File: src/rtl/iob_ibex_arb_pkg.sv
// Shared types for the Ibex fetch/LSU bus arbiter: requester IDs, the all-ones byte-enable
// constant and the request record for the default 32-bit build.
package iob_ibex_arb_pkg;

    typedef enum logic {
        ARB_SRC_INSTR = 1'b0,
        ARB_SRC_DATA  = 1'b1
    } arb_src_e;

    localparam int unsigned ARB_ADDR_W = 32;
    localparam int unsigned ARB_DATA_W = 32;

    localparam logic [ARB_DATA_W/8-1:0] BE_ALL = '1;

    typedef struct packed {
        logic                    we;
        logic [ARB_DATA_W/8-1:0] be;
        logic [ARB_ADDR_W-3:0]   addr;
        logic [ARB_DATA_W-1:0]   wdata;
    } arb_req_t;

    function automatic arb_src_e arb_other(input arb_src_e src);
        return (src == ARB_SRC_INSTR) ? ARB_SRC_DATA : ARB_SRC_INSTR;
    endfunction

endpackage

File: src/rtl/iob_ibex_arb_idfifo.sv
// In-order FIFO of requester IDs, one entry per granted-but-unanswered transaction.
// A push and a pop in the same cycle are both honoured, including when the FIFO is full.
module iob_ibex_arb_idfifo
    import iob_ibex_arb_pkg::*;
#(
    parameter  int unsigned DEPTH = 2,
    localparam int unsigned CNT_W = $clog2(DEPTH + 1),
    localparam int unsigned PTR_W = (DEPTH > 1) ? $clog2(DEPTH) : 1
) (
    input  logic             clk_i,
    input  logic             rst_i,
    input  logic             push_i,
    input  arb_src_e         push_id_i,
    input  logic             pop_i,
    output arb_src_e         head_o,
    output logic             full_o,
    output logic             empty_o,
    output logic [CNT_W-1:0] count_o
);

    arb_src_e         mem [DEPTH];
    logic [PTR_W-1:0] wr_ptr;
    logic [PTR_W-1:0] rd_ptr;
    logic             push_ok;
    logic             pop_ok;

    function automatic logic [PTR_W-1:0] ptr_inc(input logic [PTR_W-1:0] ptr);
        return (ptr == PTR_W'(DEPTH - 1)) ? '0 : ptr + 1'b1;
    endfunction

    assign full_o  = (count_o == CNT_W'(DEPTH));
    assign empty_o = (count_o == '0);
    assign pop_ok  = pop_i & ~empty_o;
    assign push_ok = push_i & (~full_o | pop_ok);
    assign head_o  = mem[rd_ptr];

    always_ff @(posedge clk_i) begin
        if (push_ok) begin
            mem[wr_ptr] <= push_id_i;
        end
    end

    always_ff @(posedge clk_i) begin
        if (rst_i) begin
            wr_ptr  <= '0;
            rd_ptr  <= '0;
            count_o <= '0;
        end else begin
            if (push_ok) wr_ptr <= ptr_inc(wr_ptr);
            if (pop_ok)  rd_ptr <= ptr_inc(rd_ptr);
            case ({push_ok, pop_ok})
                2'b10:   count_o <= count_o + 1'b1;
                2'b01:   count_o <= count_o - 1'b1;
                default: count_o <= count_o;
            endcase
        end
    end

endmodule

File: src/rtl/iob_ibex_bus_arbiter.sv
// Merges Ibex fetch and LSU req/gnt/rvalid streams onto one master port and routes in-order
// responses back. Define IOB_IBEX_ARB_RR_EN for round-robin; otherwise LSU has fixed priority.
module iob_ibex_bus_arbiter
    import iob_ibex_arb_pkg::*;
#(
    parameter  int unsigned ADDR_W  = 32,
    parameter  int unsigned DATA_W  = 32,
    parameter  int unsigned MAX_OUT = 2,
    localparam int unsigned CNT_W   = $clog2(MAX_OUT + 1)
) (
    input  logic                clk_i,
    input  logic                cke_i,
    input  logic                rst_i,
    input  logic                instr_req_i,
    input  logic [ADDR_W-3:0]   instr_addr_i,
    output logic                instr_gnt_o,
    output logic                instr_rvalid_o,
    output logic [DATA_W-1:0]   instr_rdata_o,
    output logic                instr_err_o,
    input  logic                data_req_i,
    input  logic                data_we_i,
    input  logic [DATA_W/8-1:0] data_be_i,
    input  logic [ADDR_W-3:0]   data_addr_i,
    input  logic [DATA_W-1:0]   data_wdata_i,
    output logic                data_gnt_o,
    output logic                data_rvalid_o,
    output logic [DATA_W-1:0]   data_rdata_o,
    output logic                data_err_o,
    output logic                m_req_o,
    output logic                m_we_o,
    output logic [DATA_W/8-1:0] m_be_o,
    output logic [ADDR_W-3:0]   m_addr_o,
    output logic [DATA_W-1:0]   m_wdata_o,
    input  logic                m_gnt_i,
    input  logic                m_rvalid_i,
    input  logic [DATA_W-1:0]   m_rdata_i,
    input  logic                m_err_i,
    output logic [CNT_W-1:0]    outstanding_o,
    output logic                unexp_rsp_o
);

    arb_src_e win;
    arb_src_e head;
    arb_src_e lock_src_q;
    logic     lock_q;
    logic     have_req;
    logic     fifo_full;
    logic     fifo_empty;
    logic     push;
    logic     pop;
    logic     rsp_instr;
    logic     rsp_data;
`ifdef IOB_IBEX_ARB_RR_EN
    arb_src_e pref_q;
`endif

    // A stalled request stays pinned to its requester so the bridge sees stable fields.
    always_comb begin
        win      = ARB_SRC_DATA;
        have_req = 1'b0;
        if (lock_q) begin
            win      = lock_src_q;
            have_req = (lock_src_q == ARB_SRC_INSTR) ? instr_req_i : data_req_i;
        end else if (instr_req_i && data_req_i) begin
`ifdef IOB_IBEX_ARB_RR_EN
            win = pref_q;
`else
            win = ARB_SRC_DATA;
`endif
            have_req = 1'b1;
        end else if (instr_req_i) begin
            win      = ARB_SRC_INSTR;
            have_req = 1'b1;
        end else if (data_req_i) begin
            win      = ARB_SRC_DATA;
            have_req = 1'b1;
        end
    end

    // A response popping this cycle frees a slot, so a full FIFO can still accept a grant.
    assign pop     = cke_i & ~rst_i & m_rvalid_i & ~fifo_empty;
    assign m_req_o = cke_i & ~rst_i & have_req & (~fifo_full | pop);
    assign push    = m_req_o & m_gnt_i;

    always_comb begin
        m_we_o    = 1'b0;
        m_be_o    = '0;
        m_addr_o  = '0;
        m_wdata_o = '0;
        if (m_req_o) begin
            if (win == ARB_SRC_INSTR) begin
                m_be_o   = '1;
                m_addr_o = instr_addr_i;
            end else begin
                m_we_o    = data_we_i;
                m_be_o    = data_be_i;
                m_addr_o  = data_addr_i;
                m_wdata_o = data_wdata_i;
            end
        end
    end

    assign instr_gnt_o = push & (win == ARB_SRC_INSTR);
    assign data_gnt_o  = push & (win == ARB_SRC_DATA);

    assign rsp_instr      = pop & (head == ARB_SRC_INSTR);
    assign rsp_data       = pop & (head == ARB_SRC_DATA);
    assign instr_rvalid_o = rsp_instr;
    assign instr_rdata_o  = rsp_instr ? m_rdata_i : '0;
    assign instr_err_o    = rsp_instr & m_err_i;
    assign data_rvalid_o  = rsp_data;
    assign data_rdata_o   = rsp_data ? m_rdata_i : '0;
    assign data_err_o     = rsp_data & m_err_i;

    iob_ibex_arb_idfifo #(
        .DEPTH (MAX_OUT)
    ) u_idfifo (
        .clk_i     (clk_i),
        .rst_i     (rst_i),
        .push_i    (push),
        .push_id_i (win),
        .pop_i     (pop),
        .head_o    (head),
        .full_o    (fifo_full),
        .empty_o   (fifo_empty),
        .count_o   (outstanding_o)
    );

    always_ff @(posedge clk_i) begin
        if (rst_i) begin
            lock_q      <= 1'b0;
            lock_src_q  <= ARB_SRC_INSTR;
            unexp_rsp_o <= 1'b0;
`ifdef IOB_IBEX_ARB_RR_EN
            pref_q      <= ARB_SRC_INSTR;
`endif
        end else if (cke_i) begin
            if (m_req_o && !m_gnt_i) begin
                lock_q     <= 1'b1;
                lock_src_q <= win;
            end else if (push) begin
                lock_q <= 1'b0;
            end
            if (m_rvalid_i && fifo_empty) begin
                unexp_rsp_o <= 1'b1;
            end
`ifdef IOB_IBEX_ARB_RR_EN
            if (push) begin
                pref_q <= arb_other(win);
            end
`endif
        end
    end

endmodule

File: config.mk
export PLATFORM = asap7
export DESIGN_NAME = iob_ibex_bus_arbiter
export DESIGN_NICKNAME = d
export VERILOG_FILES = /design/src/rtl/iob_ibex_arb_pkg.sv /design/src/rtl/iob_ibex_arb_idfifo.sv /design/src/rtl/iob_ibex_bus_arbiter.sv
export SDC_FILE = /design/constraint.sdc
export NUM_CORES = 1
export LEC_CHECK = 0
export BUFFER_PORTS_ARGS = -buffer_cell BUFx2_ASAP7_75t_R
export CORE_ASPECT_RATIO = 0.6
export CORE_MARGIN = 0.5
export CORE_UTILIZATION = 30
export CORNER = TC
export CTS_CLUSTER_SIZE = 8
export DETAILED_ROUTE_END_ITERATION = 10
export PLACE_DENSITY = 0.76
export REMOVE_ABC_BUFFERS = 1
export SLEW_MARGIN = 30
export SYNTH_ARGS = -nofsm -noshare
export SYNTH_HDL_FRONTEND = slang
export SYNTH_SLANG_ARGS = --single-unit
File: constraint.sdc
# times in ps, capacitances in fF
create_clock -name clk_i -period 220 [get_ports clk_i]
set_input_delay 22 -clock clk_i [delete_from_list [all_inputs] [get_ports clk_i]]
set_output_delay 22 -clock clk_i [all_outputs]
set_load 2 [all_outputs]
==> flow_results.org, run 1 <==
** Clock network
- Maximum number of buffers from clock root to sink :: 2
- Clock root buffer :: BUFx4_ASAP7_75t_R
- For the worst-skew pair, the clock arrives at the later sink with an insertion delay of 48 ps.
- For this design, the CTS-stage hold fixing added 0 buffers.
- H-tree levels :: 1
- Count of clock tree sinks :: 10
- TritonCTS clock tree :: done
- Clock-pin slew on the worst setup and hold paths :: 16 ps
- Number of CTS-inserted buffers :: 3

** Power and ir drop
- Leak pwr :: 103 nW
- The analysis attributes to net switching a power of 0.000104 W.
- Switching part of the total :: 32.5%
- The clock network is responsible for 16.5% of the overall power.
- Combinational group share of total power :: 64.0%
- Pint :: 0.000216 W
- VDD sags by at most 0.00226 V.
- Share of total power in sequential cells :: 19.5%
- Power density cells :: 4930 nW/um^2

** Global routing
- Entering global routing, the biggest net connects 20 pins.
- Total track usage :: 12.6%
- The first global-routing pass estimated 1.83 mm of wire.
- For this run the aggregate overflow at the end of global routing stands at 0.
- Number of global-route vias before repair :: 3847

** Worst setup path
- The largest individual stage delay along the critical path comes from the cell DFFHQNx1_ASAP7_75t_R.
- The worst setup path is of the reg -> out kind.
- Worst-path cell chain :: BUFx6f > INVx5 > OR3x1 > OA211x2 > AND2x6 > OA21x2 > BUFx3
- Type of destination of the critical path :: primary output
- The worst register-to-register path begins at u_idfifo.count_o[0]$_SDFFE_PP0P_.
- STA puts the critical path data required time at 198 ps.
- Endpoint of the lowest-slack register-to-register path :: u_idfifo.count_o[1]$_SDFFE_PP0P_
- Together, buffers and inverters on the worst path number 3.
- In this run the worst path has a maximum fanout of 18.
- Slowest stage delay, CP :: 58 ps
- STA puts the critical path data arrival time at 290 ps.
- Register-to-register setup slack :: -54 ps
- The kind of cell with the highest combined delay along the critical path is compound AO/OA/AOI/OAI gates.
- The worst register-to-register path has a depth of 9.
- The critical path runs through a total of 7 cells.
- Kind of start point of the critical path :: flip-flop

** Floorplan
- Row Count :: 27
- The die is 13.5 um wide.
- In this run the standard cell core region covers 90.9 um^2.
- For this configuration, the core starts out at a cell density of 31.1%.
- The die covers 115 um^2.
- Die H :: 8.52 um
- Number of top-level design ports :: 278

** Status
- Run status :: complete, but fails checks
- Violations in the final reports :: negative setup slack

** Drt
- Sum of routed wire length over all layers :: 1.37 mm
- Routed M3 length :: 620 um
- Routed signal wires occupy layers up through M5.
- The first detailed-routing pass ran for 3 iterations.
- Vias per Instance :: 6.23
- Residual DRC :: 0
- Routed wire length per instance :: 2.09 um
- Total number of vias :: 4096
- After detailed routing, the wire length on M2 is 430 um.
- M4 layer wire length in the routed design :: 147 um
- Remaining number of nets flagged by the antenna check after routing :: 0
- Number of DRC markers after the initial detailed-route iteration :: 57

** STA
- For this run, the top clock speed supported by timing is 3.21 GHz.
- Slew of the pin with the lowest slew margin :: 59.0 ps
- Clock skew on the completed layout was measured at 2.03 ps.
- Dividing the final minimum period by the clock period gives 142%.
- Max-Slew Margin vs Limit :: 81.6%
- Counting I/O delays and the setup requirement, the final critical path takes 312 ps.
- Count of final setup violators :: 147
- Setup TNS :: -11341 ps
- RSZ-0062 raised after global routing :: yes
- Final-layout worst hold slack :: 19.1 ps
- The final count of hold timing violations came to 0.
- The max-slew violation count was 0.
- Setup slack on the critical path of the routed design comes to -92.0 ps.

** Place
- After detailed placement, the total cell area comes to 51.5 um^2.
- Summed over all nets, the half-perimeter wirelength after detailed placement is 950 um.
- Last weighted congestion value of the routability-driven placer :: 0.563
- Input/output buffers :: 277
- Prior to clock tree synthesis, the placed netlist has a worst setup slack of -40.3 ps.
- Placed cell count :: 632

** Synthesis
- Number of synthesized register bits :: 10
- The synthesized netlist occupies a cell area of 28.3 um^2.
- In the synthesized netlist, the number of instances is 292.
- For this run, the number of Yosys warnings is 1.
- The biggest area contributor in the post-synthesis netlist is AND2x2_ASAP7_75t_R.
- Sequential area share after synthesis :: 10.3%
- After synthesis, the mean cell area works out to 0.0968 um^2.
- By area the synthesized netlist is led by AND2x2_ASAP7_75t_R 51%, OA21x2_ASAP7_75t_R 14%, DFFHQNx1_ASAP7_75t_R 10%, BUFx2_ASAP7_75t_R 3.9%, AND3x1_ASAP7_75t_R 2.2%.
- The netlist uses 23 different library cells.
- Portion of synthesized cell area occupied by the leading cell type :: 51.1%

** Hold path
- In this run the most critical hold path is launched from m_gnt_i.
- The min-delay analysis places its worst path in the category in -> reg.
- The worst hold path terminates at lock_src_q$_SDFFE_PP0P_.
- Counting instances, the worst hold path has a depth of 4.

** Layout
- After routing the design area is 64.9 um^2.
- Number of diodes :: 0
- Syn-to-layout area delta :: 130%
- Final non-filler cell total :: 657
- Cells with a size suffix above 1 make up 91.2% of the layout.
- Total Nets Final :: 741

** Run
- The tool flagged a number of max-cap violations equal to 0.
==> per-stage QoR <==
| step | utilization (%) | power (W) |
|---|---|---|
| floorplan | - | 0.000152 |
| global placement | 56.6 | 0.000238 |
| detailed placement | 56.6 | 0.000240 |
| CTS | 66.3 | 0.000312 |
| global route | 71.4 | 0.000330 |
| finish | 71.4 | 0.000320 |
==> logic make-up after synthesis <==
logic type      Yosys count  synth area share, %
simple gates            195                 61.2
compound gates           52                 19.0
buf+inv                  33                 8.26
flops                    10                 10.3
xor+xnor                  2                 1.14
==> synth_stat cells, drive strengths merged <==
library cell,count
AO221,1
INV,11
NAND2,5
OA211,2
AND2,166
BUF,22
XNOR2,1
AND3,7
AND5,2
OR3,7
AO21,5
OA21,39
DFFHQN,10
AND4,4
XOR2,1
NOR2,4
AOI21,5
==> routing by layer <==
metal	vias to the layer above	track usage [%]
M1	1549	-
M2	1944	24.9
M3	388	25.5
M4	215	3.97
M5	0	7.10
M6	0	0
M7	-	0
==> power groups by stage <==
stage	Combinational, W	Clock, W	Sequential, W
final	0.000205	0.0000528	0.0000623
after global routing	0.000211	0.0000560	0.0000624
after CTS	0.000196	0.0000532	0.0000623
after detailed placement	0.000176	0	0.0000644
after global placement	0.000174	0	0.0000644
after floorplan	0.0000876	0	0.0000648
==> worst max-delay path by stage <==
stage | startpoint | to | slack [ps]
after floorplan | u_idfifo.count_o[0]$_SDFFE_PP0P_ | data_err_o | -79
after global placement | u_idfifo.count_o[0]$_SDFFE_PP0P_ | m_addr_o[23] | -37
after detailed placement | u_idfifo.count_o[0]$_SDFFE_PP0P_ | m_addr_o[23] | -40
after CTS | u_idfifo.count_o[0]$_SDFFE_PP0P_ | m_addr_o[23] | -87
after global routing | u_idfifo.count_o[0]$_SDFFE_PP0P_ | m_addr_o[0] | -100
final | u_idfifo.count_o[0]$_SDFFE_PP0P_ | m_addr_o[0] | -92
==> timing repair <==
action	in CTS	in global routing
gates cloned	10	2
setup endpoints to repair	147	148
pin swaps	22	38
gates resized for setup	235	94
setup buffers	6	4
==> final cells by class <==
type                    count  area, um^2
fillers                   430        26.0
multi-input cells         250        27.1
clock buffers               4       0.423
inverters                  11       0.539
repair buffers            328        32.3
flip-flops and latches     10        2.92
well taps                  54        1.57
==> worst register-to-register path, stage delays in order, from the launching register on <==
cell and delay [ps]:
DFFHQNx1_ASAP7_75t_R 58, BUFx6f_ASAP7_75t_R 23, INVx5_ASAP7_75t_R 6, OR3x1_ASAP7_75t_R 30, OA211x2_ASAP7_75t_R 43, BUFx3_ASAP7_75t_R 25, BUFx6f_ASAP7_75t_R 19, BUFx6f_ASAP7_75t_R 18
AND5x1_ASAP7_75t_R 23, OR3x1_ASAP7_75t_R 28
==> state kept, by name, indices dropped and copies added, names as in the netlist, named ones only <==
name and cells:
lock_q 1, lock_src_q 1, u_idfifo.count_o 2, u_idfifo.mem 2, u_idfifo.rd_ptr 1, u_idfifo.wr_ptr 1
unexp_rsp_o 1
==> layout by cell type (no fill, tap or decap) <==
master                netlist  final
BUFx2_ASAP7_75t_R          15    172
BUFx6f_ASAP7_75t_R          1    105
AND2x2_ASAP7_75t_R        165    103
AND2x4_ASAP7_75t_R          0     62
BUFx3_ASAP7_75t_R           5     50
OA21x2_ASAP7_75t_R         39     39
INVx1_ASAP7_75t_R          10     10
DFFHQNx1_ASAP7_75t_R       10     10
OR3x1_ASAP7_75t_R           7      7
AND3x1_ASAP7_75t_R          7      6
AOI21x1_ASAP7_75t_R         5      5
AO21x1_ASAP7_75t_R          5      5
NAND2x1_ASAP7_75t_R         5      4
NOR2x1_ASAP7_75t_R          4      3
AND4x2_ASAP7_75t_R          3      3
BUFx4_ASAP7_75t_R           0      3
OA211x2_ASAP7_75t_R         2      2
AND2x6_ASAP7_75t_R          1      2
BUFx4f_ASAP7_75t_R          1      2
INVx5_ASAP7_75t_R           1      1
AND3x2_ASAP7_75t_R          0      1
NOR2x2_ASAP7_75t_R          0      1
NAND2x2_ASAP7_75t_R         0      1
AND5x2_ASAP7_75t_R          0      1
AO221x1_ASAP7_75t_R         1      1
XNOR2x2_ASAP7_75t_R         1      1
XOR2x2_ASAP7_75t_R          1      1
AND5x1_ASAP7_75t_R          2      1
AND4x1_ASAP7_75t_R          1      1
Power figures use the tool's default switching activity.
==> run 2, diff against run 1 <==
--- a/config.mk
+++ b/config.mk
@@ -8,11 +8,11 @@
 export BUFFER_PORTS_ARGS = -buffer_cell BUFx2_ASAP7_75t_R
 export CORE_ASPECT_RATIO = 0.6
 export CORE_MARGIN = 0.5
-export CORE_UTILIZATION = 30
+export CORE_UTILIZATION = 35
 export CORNER = TC
 export CTS_CLUSTER_SIZE = 8
 export DETAILED_ROUTE_END_ITERATION = 10
-export PLACE_DENSITY = 0.76
+export PLACE_DENSITY = 0.83
 export REMOVE_ABC_BUFFERS = 1
 export SLEW_MARGIN = 30
 export SYNTH_ARGS = -nofsm -noshare
==> constraint.sdc (replaced) <==
# times in ps, capacitances in fF
create_clock -name clk_i -period 345 [get_ports clk_i]
set_input_delay 34.5 -clock clk_i [delete_from_list [all_inputs] [get_ports clk_i]]
set_output_delay 34.5 -clock clk_i [all_outputs]
set_load 2 [all_outputs]
==> run 2 against run 1 <==
Net effect:
- the flow now finishes without violations
- die area shrank 13%
- worst hold slack lost 1.4 ps
- global-route usage shrank 0.78 points
- utilization shrank 7.7 points
- critical endpoint is now m_addr_o[25]
- highest routed layer unchanged
- critical path type unchanged
- first-iteration DRC count grew 61%
- total power shrank 44%
- cell area shrank 23%
- combinational power shrank 49%
- sequential power shrank 35%
==> flow_results.org, run 2 (synthesis results as in run 1) <==
** Floorplan
- The die height was 7.96 um (-6.6%).
- The placeable core region came to 78.0 um^2 (-14%).
- The starting density of the core came to 36.2% (+5.2 points).
- The x dimension of the die was 12.6 um (-6.9%).
- The number of ports placed on the die boundary is 278 (unchanged).
- Die area :: 100 um^2 (-13%)
- Row Count :: 25 (-7.4%)

** Worst setup path
- Type of destination of the critical path :: primary output
- The worst setup path is launched from a flip-flop.
- The highest fanout seen on the critical path came to 18 (unchanged).
- Gate family responsible for the most delay along the worst path :: compound AO/OA/AOI/OAI gates
- Master of the slowest instance on the critical path :: DFFHQNx2_ASAP7_75t_R
- The critical path data required time was 311 ps (+112 ps).
- The data arrival time of the critical path was 304 ps (+14 ps).
- Worst-path cell chain :: BUFx3 > INVx5 > OR3x1 > OA211x2 > AND2x6 > OA21x2 > BUFx2
- Worst path buffer plus inverter count :: 3 (unchanged)
- The largest incremental delay on the critical path was 61 ps (+2 ps).
- The setup path with the least slack is of type reg -> out.
- In this run the critical register-to-register path is captured at u_idfifo.count_o[1]$_SDFFE_PP0P_.
- Critical R2R Launch :: u_idfifo.count_o[0]$_SDFFE_PP0P_
- Worst R2R Path Depth :: 7 (-2)
- The register-to-register path setup slack was 84 ps (+138 ps).

** Hold path
- For hold timing, the worst endpoint is lock_src_q$_SDFFE_PP0P_.
- Hold Crit Start :: rst_i
- The tightest min-delay check is of the in -> reg type.
- Hold Path Stages :: 3 (-1)

** Power and ir drop
- Switching part of the total :: 32.6% (+0.088 points)
- The areal power density over the cells is 3590 nW/um^2 (-27%).
- The portion of total power attributed to sequential cells is 22.6% (+3.1 points).
- Final total power :: 0.000178 W (-44%)
- The combinational cell fraction of total power came to 58.4% (-5.6 points).
- Switching pwr :: 0.0000581 W (-44%)
- Maximum vdd drop :: 0.00120 V (-47%)
- The fraction of power consumed by the clock network was 19.1% (+2.6 points).
- Leak pwr :: 61.2 nW (-41%)
- Pint :: 0.000120 W (-44%)

** Clock network
- The tree is rooted in a BUFx4_ASAP7_75t_R.
- Clock-pin slew on the worst setup and hold paths :: 16 ps (about the same)
- The TritonCTS buffer count was 3 (unchanged).
- Maximum number of buffers from clock root to sink :: 2 (unchanged)
- H-tree levels :: 1 (unchanged)
- TritonCTS clock tree :: done
- Latest clock arrival within the worst-skew pair :: 48 ps (about the same)
- The clock sink count was 10 (unchanged).

** STA
- Hold Fails Final Rpt :: 0 (unchanged)
- The slew at the pin closest to its max-slew limit was 73.4 ps (+14.4 ps).
- Setup TNS :: 0 ps (+11341 ps)
- The total setup violations reported at the end of the flow is 0 (-100%).
- The final critical path takes up 98.1% of the cycle.
- Max-Slew Margin vs Limit :: 77.0% (-4.5 points)
- Min Tclk post-route :: 338 ps
- Setup repair after global routing left no endpoint under its margin.
- Static timing analysis puts the maximum clock frequency at 2.95 GHz.
- The final clock skew came to 1.86 ps (-0.165 ps).
- Pins over their slew limit :: 0 (unchanged)

** Layout
- The count of inserted antenna diode cells is 0 (unchanged).
- Total Nets Final :: 700 (-5.5%)
- Share of layout cells above drive strength 1 :: 90.0% (-1.2 points)
- The cell area after layout is 49.7 um^2 (-23%).
- The final standard cell count with taps included and fillers excluded came to 612 (-6.8%).
- The final core utilization was 63.7% (-7.7 points).
- In the layout the commonest cells are 277 x BUFx2_ASAP7_75t_R, 165 x AND2x2_ASAP7_75t_R, 39 x OA21x2_ASAP7_75t_R.
- Leading registers by flop count :: u_idfifo.count_o (2), u_idfifo.mem (2)
- Number of inserted filler cells in the final layout :: 449 (+4.4%)
- The area growth from synthesis to layout is 75.7%.
- The library cell used most frequently in the layout, excluding fill and tap cells, is BUFx2_ASAP7_75t_R.

** Place
- Post-placement cell area :: 48.8 um^2 (-5.2%)
- Input/output buffers :: 277 (unchanged)
- Final HPWL from detailed placement :: 904 um (-4.9%)
- The routability-driven placement congestion ratio is 0.614 (+9.1%).
- Placed cell count :: 604 (-4.4%)

** Drt
- Sum of routed wire length over all layers :: 1.04 mm (-24%)
- Remaining number of nets flagged by the antenna check after routing :: 0 (unchanged)
- Total number of vias :: 3740 (-8.7%)
- The M4 wire length was 121 um (-18%).
- The number of violations reported at the end of detailed-routing iteration 0 was 92 (+61%).
- The via count normalized by instance count was 6.11 (-2.0%).
- First drt pass iteration count :: 4 (+1)
- Post-route M2 wirelength :: 345 um (-20%)
- Routed M3 length :: 433 um (-30%)
- Residual DRC :: 0 (unchanged)
- Routed wire length per instance :: 1.70 um (-18%)

** Global routing
- Pin count of the biggest net entering global routing :: 35 (+75%)
- Number of global-route vias before repair :: 3492 (-9.2%)
- Total track usage :: 11.9% (-0.78 points)
- The wire length of the first global-routing pass came to 1.53 mm (-17%).
- The residual overflow from global routing was 0 (unchanged).

** Status
- The run finished with clean final reports.

** Run
- The count of maximum capacitance violations came to 0 (unchanged).
## run 2: worst reg2reg max path, delay by kind of cell, from the launching register on
kind,cells,stage delay [ps]
and+or+nand+nor,3,87
DFF,1,61
buffers and inverters,3,66
AOI/OAI and AO/OA,1,44
## run 2: power groups by stage
stage	Sequential, W	Combinational, W	Clock, W
finish	0.0000402	0.000104	0.0000340
global route	0.0000403	0.000108	0.0000355
CTS	0.0000405	0.000103	0.0000341
detailed placement	0.0000416	0.000102	0
global placement	0.0000415	0.000101	0
floorplan	0.0000413	0.0000559	0
## run 2: area by class of cell
cell class                 instances  area, um^2  share of cell area [%]
clock buffer                       4       0.423                   0.851
timing repair buffer             287        21.2                    42.6
multi-input combinational        250        23.2                    46.6
inverter                          11       0.539                    1.09
sequential                        10        2.93                    5.90
tap                               50        1.46                    2.94
## run 2: how the worst max path moves through the flow
stage	slack [ps]	start	depth (start not counted)	endpoint
detailed placement	39	u_idfifo.count_o[0]$_SDFFE_PP0P_	6	m_addr_o[21]
global placement	44	u_idfifo.count_o[0]$_SDFFE_PP0P_	6	m_addr_o[25]
global route	1	u_idfifo.count_o[0]$_SDFFE_PP0P_	7	m_wdata_o[7]
floorplan	33	u_idfifo.count_o[0]$_SDFFE_PP0P_	4	data_err_o
CTS	3	u_idfifo.count_o[0]$_SDFFE_PP0P_	6	data_rdata_o[6]
finish	7	u_idfifo.count_o[0]$_SDFFE_PP0P_	7	m_addr_o[25]
## run 2: through the flow
stage / hold WS [ps] / worst slack [ps]
after floorplan: 47.7 / 33.4
after global placement: 52.6 / 43.8
after detailed placement: 52.6 / 38.9
after CTS: 18.1 / 2.63
after global routing: 19.2 / 1.16
final: 17.7 / 6.56
## run 2: timing repair
action,CTS,global route
hold endpoints to repair,0,0
hold buffers,0,0
gates cloned,1,0
resized for setup,2,1
pin swaps,2,0
setup endpoints to repair,67,33
setup buffers,1,2
## run 2: metal layers
| metal | part of all wire [%] | vias up | track usage (%) |
|---|---|---|---|
| M4 | 12 | 217 | 5.22 |
| M2 | 33 | 1686 | 24.2 |
| M5 | 14 | 0 | 6.50 |
| M1 | - | 1467 | - |
| M7 | 0 | - | 0 |
| M3 | 42 | 370 | 22.1 |
| M6 | 0 | 0 | 0 |
